==> src/rtl/toothless_pkg.sv <==
// rtl/toothless_pkg.sv - shared opcode types for the toothless execution units
package toothless_pkg;

    typedef enum logic [3:0] {
        ALU_ADD  = 4'd0,
        ALU_SUB  = 4'd1,
        ALU_AND  = 4'd2,
        ALU_OR   = 4'd3,
        ALU_XOR  = 4'd4,
        ALU_SLL  = 4'd5,
        ALU_SRL  = 4'd6,
        ALU_SRA  = 4'd7,
        ALU_SLT  = 4'd8,
        ALU_SLTU = 4'd9
    } alu_opcode_e;

    typedef enum logic [3:0] {
        MD_MUL    = 4'd0,
        MD_MULH   = 4'd1,
        MD_MULHSU = 4'd2,
        MD_MULHU  = 4'd3,
        MD_DIV    = 4'd4,
        MD_DIVU   = 4'd5,
        MD_REM    = 4'd6,
        MD_REMU   = 4'd7
    } md_opcode_e;

endpackage

==> src/rtl/alu_muldiv.sv <==
// rtl/alu_muldiv.sv - iterative radix-2 multiply/divide unit with valid/ready handshakes
module alu_muldiv
    import toothless_pkg::*;
#(
    parameter int DATA_WIDTH = 32
) (
    input  logic                  clk,
    input  logic                  rst_n,
    input  logic                  valid_i,
    output logic                  ready_o,
    input  md_opcode_e            operator_i,
    input  logic [DATA_WIDTH-1:0] operand_a_i,
    input  logic [DATA_WIDTH-1:0] operand_b_i,
    input  logic                  kill_i,
    output logic                  valid_o,
    input  logic                  ready_i,
    output logic [DATA_WIDTH-1:0] result_o
);
    localparam int N  = DATA_WIDTH;
    localparam int CW = $clog2(DATA_WIDTH);

    typedef enum logic [2:0] {IDLE, PREP, CALC, FIX, DONE} state_e;

    state_e         state_q, state_d;
    md_opcode_e     op_q;
    logic [N-1:0]   a_q, b_q, result_q;
    logic [2*N-1:0] acc_q;
    logic [N:0]     rem_q;
    logic [CW-1:0]  cnt_q;
    logic           neg_q;

    logic           is_mul, is_div, is_rem, a_signed, b_signed, sa, sb;
    logic           div_zero, div_ovf;
    logic [N-1:0]   abs_a, abs_b, special_res;
    logic [N:0]     mul_sum;
    logic [2*N-1:0] acc_step, prod_fix;
    logic [N+1:0]   trial;
    logic [N:0]     rem_step;
    logic [N-1:0]   quo_step, quo_fix, rem_fix, result_fix;

    always_comb begin
        is_mul   = 1'b0;
        is_div   = 1'b0;
        is_rem   = 1'b0;
        a_signed = 1'b0;
        b_signed = 1'b0;
        case (op_q)
            MD_MUL:    is_mul = 1'b1;
            MD_MULH:   begin is_mul = 1'b1; a_signed = 1'b1; b_signed = 1'b1; end
            MD_MULHSU: begin is_mul = 1'b1; a_signed = 1'b1; end
            MD_MULHU:  is_mul = 1'b1;
            MD_DIV:    begin is_div = 1'b1; a_signed = 1'b1; b_signed = 1'b1; end
            MD_DIVU:   is_div = 1'b1;
            MD_REM:    begin is_div = 1'b1; is_rem = 1'b1; a_signed = 1'b1; b_signed = 1'b1; end
            MD_REMU:   begin is_div = 1'b1; is_rem = 1'b1; end
            default:   ;
        endcase
    end

    always_comb begin
        sa       = a_signed & a_q[N-1];
        sb       = b_signed & b_q[N-1];
        abs_a    = sa ? -a_q : a_q;
        abs_b    = sb ? -b_q : b_q;
        div_zero = is_div && (b_q == '0);
        div_ovf  = is_div && b_signed && (a_q == {1'b1, {(N-1){1'b0}}}) && (b_q == '1);
        if (div_zero) special_res = is_rem ? a_q : '1;
        else          special_res = is_rem ? '0 : a_q;

        // Multiply: {hi, lo} where lo starts as |b| and is consumed LSB first.
        mul_sum  = {1'b0, acc_q[2*N-1:N]} + (acc_q[0] ? {1'b0, a_q} : '0);
        acc_step = {mul_sum, acc_q[N-1:1]};

        // Divide: a_q shifts the dividend out and the quotient bits in.
        trial    = {rem_q, a_q[N-1]} - {2'b00, b_q};
        rem_step = trial[N+1] ? {rem_q[N-1:0], a_q[N-1]} : trial[N:0];
        quo_step = {a_q[N-2:0], ~trial[N+1]};

        prod_fix = neg_q ? -acc_q : acc_q;
        quo_fix  = neg_q ? -a_q : a_q;
        rem_fix  = neg_q ? -rem_q[N-1:0] : rem_q[N-1:0];
        case (op_q)
            MD_MUL:                       result_fix = prod_fix[N-1:0];
            MD_MULH, MD_MULHSU, MD_MULHU: result_fix = prod_fix[2*N-1:N];
            MD_DIV, MD_DIVU:              result_fix = quo_fix;
            MD_REM, MD_REMU:              result_fix = rem_fix;
            default:                      result_fix = '0;
        endcase
    end

    always_comb begin
        state_d = state_q;
        case (state_q)
            IDLE:    if (valid_i) state_d = PREP;
            PREP:    state_d = (div_zero || div_ovf) ? DONE : CALC;
            CALC:    if (cnt_q == '0) state_d = FIX;
            FIX:     state_d = DONE;
            DONE:    if (ready_i) state_d = IDLE;
            default: state_d = IDLE;
        endcase
        if (kill_i && (state_q != IDLE)) state_d = IDLE;
    end

    always_ff @(posedge clk or negedge rst_n) begin
        if (!rst_n) state_q <= IDLE;
        else        state_q <= state_d;
    end

    always_ff @(posedge clk or negedge rst_n) begin
        if (!rst_n) begin
            op_q     <= MD_MUL;
            a_q      <= '0;
            b_q      <= '0;
            acc_q    <= '0;
            rem_q    <= '0;
            cnt_q    <= '0;
            neg_q    <= 1'b0;
            result_q <= '0;
        end else begin
            case (state_q)
                IDLE: if (valid_i) begin
                    op_q <= operator_i;
                    a_q  <= operand_a_i;
                    b_q  <= operand_b_i;
                end
                PREP: begin
                    a_q   <= abs_a;
                    b_q   <= abs_b;
                    acc_q <= {{N{1'b0}}, abs_b};
                    rem_q <= '0;
                    neg_q <= is_rem ? sa : (sa ^ sb);
                    cnt_q <= CW'(N-1);
                    if (div_zero || div_ovf) result_q <= special_res;
                end
                CALC: begin
                    if (cnt_q != '0) cnt_q <= cnt_q - CW'(1);
                    if (is_mul) acc_q <= acc_step;
                    if (is_div) begin
                        rem_q <= rem_step;
                        a_q   <= quo_step;
                    end
                end
                FIX:     result_q <= result_fix;
                default: ;
            endcase
        end
    end

    assign ready_o  = (state_q == IDLE);
    assign valid_o  = (state_q == DONE);
    assign result_o = result_q;

endmodule

==> config.mk <==
export PLATFORM = asap7
export DESIGN_NAME = alu_muldiv
export DESIGN_NICKNAME = d
export VERILOG_FILES = /design/src/rtl/toothless_pkg.sv /design/src/rtl/alu_muldiv.sv
export SDC_FILE = /design/constraint.sdc
export NUM_CORES = 1
export LEC_CHECK = 0
export ABC_AREA = 0
export BUFFER_PORTS_ARGS = -buffer_cell BUFx4_ASAP7_75t_R
export CAP_MARGIN = 20
export CORE_ASPECT_RATIO = 1.25
export CORE_UTILIZATION = 50
export CORNER = BC
export DETAILED_ROUTE_END_ITERATION = 12
export HOLD_SLACK_MARGIN = 2.0
export PLACE_DENSITY = 0.69
export RECOVER_POWER = 50
export SLEW_MARGIN = 5
export SYNTH_ARGS = -nofsm -noshare
export SYNTH_HDL_FRONTEND = slang
export SYNTH_SLANG_ARGS = --single-unit
==> constraint.sdc <==
# times in ps, capacitances in fF
create_clock -name clk -period 800 [get_ports clk]
set_input_delay 40 -clock clk [delete_from_list [all_inputs] [get_ports clk]]
set_output_delay 40 -clock clk [all_outputs]
set_load 5 [all_outputs]
==> results of run 1 <==
==> sequential cells by signal, summed over array words and instances (netlist names) <==
signal    count
a_q          32
acc_q        64
b_q          32
cnt_q         5
neg_q         1
op_q          4
rem_q        33
result_o     32
state_q       3
==> final timing paths <==
kind	start	slack, ps	cells past startpoint	to
worst max-delay path	a_q[2]$_DFFE_PN0P_	301	10	result_o[25]$_DFFE_PN0P_
worst min-delay path	operand_b_i[27]	5	4	b_q[27]$_DFFE_PN0P_
worst max register to register	a_q[2]$_DFFE_PN0P_	301	10	result_o[25]$_DFFE_PN0P_
worst min register to register	cnt_q[4]$_DFFE_PN0P_	40	1	cnt_q[4]$_DFFE_PN0P_
max in group asynchronous	rst_n	517	3	a_q[3]$_DFFE_PN0P_
min in group asynchronous	rst_n	24	2	acc_q[40]$_DFFE_PN0P_
==> what timing repair did <==
item                                    in CTS  in global routing
endpoints found under the hold margin       18                  1
hold buffers                                14                  1
endpoints found under the setup margin       0                  0
==> through the flow <==
step,utilization,instance area [µm²],hold slack [ps],power [mW],instances
global placement,0.521,318,39.3,3.80,2693
CTS,0.532,324,2.01,4.16,2731
global route,0.532,325,3.34,4.31,2733
finish,0.532,325,5.17,4.20,2733
detailed placement,0.521,318,39.8,3.82,2693
floorplan,-,316,23.1,3.50,2599
==> metal layers <==
metal | global-route usage | up-vias | wire, µm
M5 | 0.0425 | 4 | 406
M6 | 0 | 0 | 3
M2 | 0.295 | 13501 | 2740
M3 | 0.293 | 1777 | 4330
M7 | 0 | - | 0
M4 | 0.0236 | 223 | 858
M1 | - | 8492 | -
==> power groups by stage <==
stage | Clock, mW | Combinational, mW | Sequential, mW
4_1_cts | 0.338 | 2.83 | 0.996
6_report | 0.337 | 2.86 | 1.00
2_1_floorplan | 0 | 2.78 | 0.723
3_3_place_gp | 0 | 2.80 | 0.998
3_5_place_dp | 0 | 2.82 | 1.00
5_1_grt | 0.351 | 2.94 | 1.02
==> logic make-up after synthesis <==
group,Yosys count
adders and majority gates,47
DFF,206
xor gates and xnor gates,282
AOI/OAI and AO/OA,772
and+or+nand+nor,679
buffers and inverters,407
other,1
==> cell usage after synthesis (11+ instances only) <==
library cell | instances | share of area
BUFx2 | 214 | 0.051
AND4x1 | 52 | 0.017
INVx1 | 176 | 0.025
AO21x1 | 247 | 0.070
OR2x2 | 48 | 0.014
OAI21x1 | 55 | 0.021
AO32x1 | 48 | 0.018
OA222x2 | 16 | 0.0091
OA221x2 | 19 | 0.014
NAND2x1 | 98 | 0.028
AO221x1 | 61 | 0.029
OR3x1 | 69 | 0.020
DFFASRHQNx1 | 206 | 0.25
AND3x1 | 126 | 0.036
AOI21x1 | 83 | 0.031
MAJx2 | 45 | 0.019
BUFx3 | 13 | 0.0037
OR4x1 | 11 | 0.0037
XOR2x2 | 47 | 0.025
OA21x2 | 97 | 0.032
AND2x2 | 128 | 0.036
AND5x1 | 15 | 0.0057
NOR2x1 | 115 | 0.033
OAI22x1 | 17 | 0.0081
OA211x2 | 58 | 0.022
AOI211x1 | 24 | 0.014
XNOR2x2 | 225 | 0.12
AO22x1 | 11 | 0.0047
==> worst max-delay path, cell delays in order, from the launching register on <==
cell	delay, ps
DFFASRHQNx1	73
AND4x2	44
AND4x1	45
AND5x2	50
AND4x2	39
INVx2	9
OR5x1	33
AND3x1	15
OR3x2	95
AOI21x1	28
AO22x2	22
==> cell type report <==
| type | instances | area (µm²) | area share |
|---|---|---|---|
| clock buffers | 17 | 4.84 | 0.0149 |
| flip-flops and latches | 206 | 78.1 | 0.241 |
| well taps | 204 | 5.95 | 0.0183 |
| multi-input cells | 1780 | 205 | 0.630 |
| tie cells | 206 | 9.01 | 0.0278 |
| clock inverters | 7 | 0.875 | 0.00270 |
| repair buffers | 136 | 13.5 | 0.0415 |
| inverters | 177 | 7.76 | 0.0239 |
==> impl_metrics.toml, run 1 <==
[outcome]
status = "finished with violations"
violations = "max-capacitance violations, max-slew violations"

[synthesis]
yosys_warnings = 1
syn_avg_cell_area_um2 = 0.128
netlist_area_um2 = 307
synth_fa_ha_area_frac = 0.0205
ys.flop_type = "DFFASRHQNx1"
synth-async-reset-ratio = 1.00
yosys.area_share.simple = 0.202
synth_comb_area_leader = "compound AO/OA/AOI/OAI gates"
yosysSeqAreaShare = 0.254
synth_cell_type_count = 45
synth-seq-cells = 206
synth-compound-area-share = 0.295
synth_cells = 2394
yosys.area_share.xor_xnor = 0.148

[clocking]
htree_levels = 1
post-cts-setup-buffers = 0
clk_pin_slew_ps = 16
clockRootBuffer = "BUFx8"
clk_latency_ps = 66
postCtsResizedCells = 0
cts_tree = "done"
clk_path_buf_depth = 3
cts_sinks = 206
cts-buffers-inserted = 14

[drt]
vias = 23997
vias_per_cell = 8.78
drt_iter0_markers = 722
routed_wirelength_um = 8340
first_pass_iters = 4
postRouteAntennaNets = 0
drc = 0
wire_per_inst_um = 3.05

[sta]
worst_slew_pin_slew_ps = 375
finClkSkew_ps = 6.35
rsz0062_at_grt = "no"
finalSetupViolations = 0
setup-tns-final_ps = 0
drv_slew = 93
final.setup.worst_slack_ps = 301
finalHoldViolCount = 0
final.period_utilization = 0.624
fmax_ghz = 2.00
maxSlewHeadroom = -0.170
min_period_ps = 499

[placed_design]
pre_cts_slack_ps = 324
place_congestion = 0.632
dpl.hpwl_um = 6210
numPortBuffers = 106

[cells_and_area]
drive_gt1_frac = 0.347
diodes = 0
final_nets = 2596
final_cell_mix = "247 x AO21x1, 225 x XNOR2x2, 206 x DFFASRHQNx1, 206 x TIEHIx1, 176 x INVx1"
fill_cells = 3207
layout_commonest_cell = "AO21x1"
syn_to_final_growth_pct = 5.55

[floorplanning]
io_pins = 107
core-area_um2 = 610
die_x_um = 24.2
rows = 102
die_area_um2 = 719
die_y_um = 29.7
start_util = 0.504

[pwr]
ir_drop_v = 0.00397
p_sw_mw = 1.91
seq_power_share = 0.239
p_comb_frac = 0.681
clkPwrFrac = 0.080
power_density_mw_per_mm2 = 12900
swShare = 0.454
leakage_nw = 194
power.internal_mw = 2.29

[min_path]
hold_path.class = "in -> reg"

[global_routing]
track_usage = 0.135
grt_first_pass_wirelength_um = 12300
grt_pass1_vias = 21073
grt_max_degree = 105
grt_overflow = 0

[critical_path]
start_kind = "register"
critPathMaxFanout = 65
crit_path_end_kind = "register"
crit_type = "reg -> reg"
arrival_ps = 549
cp.required_ps = 849

[job]
maxCapViolCount = 1
No activity file was read; power rests on OpenSTA's default activity.
==> run 2: changes to the inputs <==
==> constraint.sdc (replaced) <==
# times in ps, capacitances in fF
create_clock -name clk -period 525 [get_ports clk]
set_input_delay 26.25 -clock clk [delete_from_list [all_inputs] [get_ports clk]]
set_output_delay 26.25 -clock clk [all_outputs]
set_load 5 [all_outputs]
==> run 2 against run 1 <==
Against the previous run: the run ends with max-slew violations unresolved; fmax grew 6.4%; final cell count grew 3.0%; first-iteration DRC count shrank 16%; clock skew grew 0.68 ps; design area grew 1.9%; via count grew 1.9%; clock power grew 51%; sequential cell count is the same; global-route usage grew 0.081 points; sequential share of layout area shrank 0.46 points; critical path type unchanged; largest cell class unchanged; largest power group unchanged.
==> impl_metrics.toml, run 2 (synthesis gave the netlist of run 1 again) <==
[outcome]
status = "finished with violations"
violations = "max-slew violations"

[cells_and_area]
syn_to_final_growth_pct = 7.59
final_util = 0.543
fin_cells = 2815
final_nets = 2678
fin_area_um2 = 331
largest_reg_flops = 64
layout_commonest_cell = "AO21x1"
top_register = "acc_q"
reg_top3 = "acc_q x64, rem_q x33"
final_cell_mix = "247 x AO21x1, 225 x XNOR2x2, 206 x DFFASRHQNx1, 206 x TIEHIx1, 176 x INVx1"
diodes = 0
drive_gt1_frac = 0.368

[placed_design]
dpl.hpwl_um = 6330
numPortBuffers = 106
pre_cts_slack_ps = 78.9
place_area_um2 = 319
dp_cells = 2706
place_congestion = 0.655

[drt]
drt_iter0_markers = 609
wire_per_inst_um = 2.98
vias_per_cell = 8.69
vias = 24451
drc = 0
postRouteAntennaNets = 0
routed_wirelength_um = 8380
first_pass_iters = 4

[pwr]
fin_total_pwr_mw = 6.42
clkPwrFrac = 0.079
p_comb_frac = 0.683
p_sw_mw = 2.92
power_density_mw_per_mm2 = 19400
power.internal_mw = 3.50
leakage_nw = 198
seq_power_share = 0.238
swShare = 0.455
ir_drop_v = 0.00634

[clocking]
clk_path_buf_depth = 3
cts_sinks = 206
clockRootBuffer = "BUFx8"
htree_levels = 1
cts-buffers-inserted = 14
clk_pin_slew_ps = 17
cts_tree = "done"
postCtsResizedCells = 0
clk_latency_ps = 67

[min_path]
hold_end = "a_q[16]$_DFFE_PN0P_"
hold_path.class = "in -> reg"
whs_path_depth = 5
min_from = "operand_a_i[16]"

[critical_path]
crit_top_cell = "AND4x2"
start_kind = "register"
crit_path_end_kind = "register"
cp_num_buf_inv = 2
worstPathCellList = "AND4x2 -> AND4x1 -> AND5x2 -> AND4x2 -> INVx2 -> OR5x1 -> AND3x1 -> OR3x2 -> BUFx6f -> AOI21x1 -> AO22x2"
reg2reg_to = "result_o[25]$_DFFE_PN0P_"
ff2ff_setup_slack_ps = 56
critPathMaxFanout = 53
critPathMaxStageDelay_ps = 72
r2r_cells = 11
critPathTopFamily = "simple AND/OR/NAND/NOR gates"
cpMaxStageDelayCell = "DFFASRHQNx1"
r2r-start = "a_q[2]$_DFFE_PN0P_"
crit_type = "reg -> reg"
cp.required_ps = 574
arrival_ps = 518

[floorplanning]
core-area_um2 = 610
die_area_um2 = 719
start_util = 0.504
die_x_um = 24.2
rows = 102
io_pins = 107
die_y_um = 29.7

[global_routing]
grt_pass1_vias = 21098
grtUsagem3 = 0.299
use_m4 = 0.0199
grt_first_pass_wirelength_um = 12300
use_m2 = 0.298
grt_overflow = 0
track_usage = 0.136
grt_max_degree = 95
grt.busiest_layer = "M3"

[sta]
min_period_ps = 469
finalHoldViolCount = 0
drv_slew = 54
final.setup.worst_slack_ps = 55.8
setup-tns-final_ps = 0
fmax_ghz = 2.13
maxSlewHeadroom = -0.186
holdWs_ps = 5.33
worst_slew_pin_slew_ps = 380
final.period_utilization = 0.894
rsz0062_at_grt = "no"
finalSetupViolations = 0
finClkSkew_ps = 7.03

[job]
maxCapViolCount = 0
-- run 2: worst register-to-register path, stage delays in order (launching register included) --
cell and delay [ps]:
DFFASRHQNx1 72, AND4x2 45, AND4x1 47, AND5x2 53, AND4x2 43, INVx2 10, OR5x1 33, AND3x1 15
OR3x2 42, BUFx6f 34, AOI21x1 39, AO22x2 20
-- run 2: worst max-delay path by stage --
stage | from | cells after the start | end
after CTS | a_q[2]$_DFFE_PN0P_ | 11 | result_o[25]$_DFFE_PN0P_
after global placement | a_q[2]$_DFFE_PN0P_ | 11 | result_o[25]$_DFFE_PN0P_
after detailed placement | a_q[2]$_DFFE_PN0P_ | 11 | result_o[26]$_DFFE_PN0P_
final | a_q[2]$_DFFE_PN0P_ | 11 | result_o[25]$_DFFE_PN0P_
after global routing | a_q[2]$_DFFE_PN0P_ | 11 | result_o[25]$_DFFE_PN0P_
after floorplan | acc_q[0]$_DFFE_PN0P_ | 20 | acc_q[61]$_DFFE_PN0P_
-- run 2: layer usage --
metal	wire length, µm	share of wire
M2	2730	0.33
M3	4390	0.52
M4	881	0.11
M5	358	0.043
M6	0	0
M7	17	0.0020
-- run 2: power by group through the flow --
stage	registers, mW	logic [mW]	clock network [mW]
final	1.53	4.38	0.509
after global routing	1.54	4.50	0.526
after CTS	1.51	4.33	0.510
after detailed placement	1.52	4.30	0
after global placement	1.52	4.28	0
after floorplan	1.10	4.24	0
-- run 2: final cells by class --
cell class / count / area, µm²
Tie cell: 206 / 9.01
Fill cell: 3161 / 279
Clock buffer: 19 / 4.99
Timing Repair Buffer: 218 / 19.8
Clock inverter: 5 / 0.685
Sequential cell: 206 / 78.1
Inverter: 177 / 7.76
Tap cell: 204 / 5.95
Multi-Input combinational cell: 1780 / 205
-- run 2: what timing repair did --
action	in CTS	in global routing
setup buffers	0	0
endpoints found under the hold margin	113	7
hold buffers	78	7
==> run 3: changes to the inputs <==
--- a/config.mk
+++ b/config.mk
@@ -8,12 +8,14 @@
 export ABC_AREA = 0
 export BUFFER_PORTS_ARGS = -buffer_cell BUFx4_ASAP7_75t_R
 export CAP_MARGIN = 20
+export CELL_PAD_IN_SITES_DETAIL_PLACEMENT = 1
+export CELL_PAD_IN_SITES_GLOBAL_PLACEMENT = 1
 export CORE_ASPECT_RATIO = 1.25
-export CORE_UTILIZATION = 50
+export CORE_UTILIZATION = 46
 export CORNER = BC
 export DETAILED_ROUTE_END_ITERATION = 12
 export HOLD_SLACK_MARGIN = 2.0
-export PLACE_DENSITY = 0.69
+export PLACE_DENSITY_LB_ADDON = 0.1
 export RECOVER_POWER = 50
 export SLEW_MARGIN = 5
 export SYNTH_ARGS = -nofsm -noshare
==> run 3 against run 2 <==
Against the previous run: sequential cell count unchanged; non-clock buffer count increased by 16; register-to-register slack improved by 6 ps; hold slack got worse by 0.78 ps; first-iteration DRC count increased by 7.9%; die area increased by 8.0%; via count increased by 1.5%; sequential share of layout area decreased by 0.071 points; largest cell class unchanged; final cell count increased by 0.82%; utilization decreased by 4.0 points; the flow now finishes without violations; global-route usage increased by 0.59 points; clock power decreased by 3%.
==> impl_metrics.toml, run 3 (synthesis gave the netlist of run 1 again) <==
[sta]
rsz0062_at_grt = "no"
fmax_ghz = 2.16
drv_slew = 0
finClkSkew_ps = 8.05
holdWs_ps = 4.55
min_period_ps = 463
final.period_utilization = 0.883
setup-tns-final_ps = 0
worst_slew_pin_slew_ps = 294
maxSlewHeadroom = 0.0826
finalSetupViolations = 0
finalHoldViolCount = 0

[floorplanning]
start_util = 0.466
rows = 106
die_area_um2 = 777
die_x_um = 25.1
core-area_um2 = 660
die_y_um = 30.9
io_pins = 107

[pwr]
power_density_mw_per_mm2 = 19500
p_comb_frac = 0.690
leakage_nw = 198
p_sw_mw = 2.99
power.internal_mw = 3.49
clkPwrFrac = 0.076
seq_power_share = 0.234
swShare = 0.462
ir_drop_v = 0.00486

[cells_and_area]
seq_area_um2 = 78.1
top_register = "acc_q"
final_nets = 2694
largest_reg_flops = 64
multi_input_area_um2 = 205
drive_gt1_frac = 0.371
final_cell_mix = "247 x AO21x1, 225 x XNOR2x2, 206 x DFFASRHQNx1, 206 x TIEHIx1, 176 x INVx1"
layout_commonest_cell = "AO21x1"
syn_to_final_growth_pct = 7.91
diodes = 0
fill_cells = 4533
reg_top3 = "acc_q x64, rem_q x33"

[drt]
first_pass_iters = 4
drt_iter0_markers = 657
wire_per_inst_um = 3.34
vias_per_cell = 8.75
vias = 24826
postRouteAntennaNets = 0
routed_wirelength_um = 9490
drc = 0

[clocking]
postCtsResizedCells = 0
clk_pin_slew_ps = 19
clk_latency_ps = 68
cts-buffers-inserted = 14
clockRootBuffer = "BUFx8"
post-cts-setup-buffers = 0
cts_tree = "done"
htree_levels = 1
cts_sinks = 206
clk_path_buf_depth = 3

[critical_path]
critPathMaxStageDelay_ps = 70
start_kind = "register"
r2r_cells = 11
arrival_ps = 513
reg2reg_to = "result_o[26]$_DFFE_PN0P_"
r2r-start = "a_q[1]$_DFFE_PN0P_"
crit_type = "reg -> reg"
critPathMaxFanout = 65
cp.required_ps = 575
cpMaxStageDelayCell = "DFFASRHQNx1"
crit_path_start = "a_q[1]$_DFFE_PN0P_"
ff2ff_setup_slack_ps = 62
crit_top_cell = "AND4x2"
worstPathCellList = "AND4x2 -> AND4x1 -> AND5x2 -> AND4x2 -> INVx2 -> OR5x1 -> AND3x1 -> OR3x2 -> BUFx6f -> AOI21x1 -> AO22x2"
crit_path_end_kind = "register"

[global_routing]
grt_max_degree = 73
grt_pass1_vias = 22090
track_usage = 0.142
grt_overflow = 0
grt_first_pass_wirelength_um = 13700

[min_path]
min_from = "operand_a_i[18]"
whs_path_depth = 4
hold_path.class = "in -> reg"
hold_end = "a_q[18]$_DFFE_PN0P_"

[job]
maxCapViolCount = 0

[outcome]
status = "completed"

[placed_design]
place_congestion = 0.593
dpl.hpwl_um = 7090
numPortBuffers = 106
[run 3: changes by cell type in the layout (fill, tap and decap cells not counted), sizes merged]
cell	before	now
BUF	237	250
CKINVDC	1	0
INV	181	184
[run 3: final cells by class]
class	count	share of cell area
clock inverters	7	0.00176
inverters	177	0.0234
flip-flops and latches	206	0.235
repair buffers	234	0.0635
clock buffers	16	0.0137
multi-input cells	1780	0.617
tie cells	206	0.0272
well taps	212	0.0186
[run 3: worst max-delay path by stage]
| stage | cells after the start | slack [ps] | to |
|---|---|---|---|
| after floorplan | 20 | 43 | acc_q[61]$_DFFE_PN0P_ |
| after global placement | 11 | 99 | result_o[25]$_DFFE_PN0P_ |
| after detailed placement | 11 | 93 | result_o[26]$_DFFE_PN0P_ |
| after CTS | 11 | 87 | result_o[26]$_DFFE_PN0P_ |
| after global routing | 11 | 61 | result_o[13]$_DFFE_PN0P_ |
| final | 11 | 62 | result_o[26]$_DFFE_PN0P_ |
[run 3: timing repair]
item | 4_1_cts | 5_1_grt
endpoints found under the hold margin | 123 | 1
hold buffers | 91 | 1
setup endpoints to repair | 0 | 0
[run 3: metal layers]
layer | vias to the layer above | global-route usage | wire length [µm]
M2 | 14587 | 0.303 | 3300
M4 | 158 | 0.0165 | 690
M5 | 0 | 0.0256 | 251
M6 | 0 | 0 | 0
M3 | 1392 | 0.333 | 5250
M1 | 8689 | - | -
M7 | - | 0 | 0
[run 3: metrics by stage]
stage / power (mW) / std cells / utilization / cell area [µm²] / setup WS [ps]
2_1_floorplan: 5.34 / 2599 / - / 316 / 43.0
3_3_place_gp: 5.88 / 2722 / 0.485 / 320 / 98.8
3_5_place_dp: 5.92 / 2723 / 0.485 / 320 / 93.3
4_1_cts: 6.44 / 2837 / 0.503 / 332 / 87.0
5_1_grt: 6.65 / 2838 / 0.503 / 332 / 61.5
6_report: 6.48 / 2838 / 0.503 / 332 / 61.6
[run 3: critical path, delay by kind of cell (launching register included)]
family	cells	cell delay, ps
flops	1	70
buf+inv	2	31
simple gates	7	258
compound gates	2	43
[run 3: power groups by stage]
| stage | logic [mW] | clock network [mW] | registers, mW |
|---|---|---|---|
| floorplan | 4.24 | 0 | 1.10 |
| global placement | 4.37 | 0 | 1.51 |
| detailed placement | 4.40 | 0 | 1.52 |
| CTS | 4.44 | 0.497 | 1.50 |
| global route | 4.60 | 0.514 | 1.54 |
| finish | 4.47 | 0.494 | 1.51 |
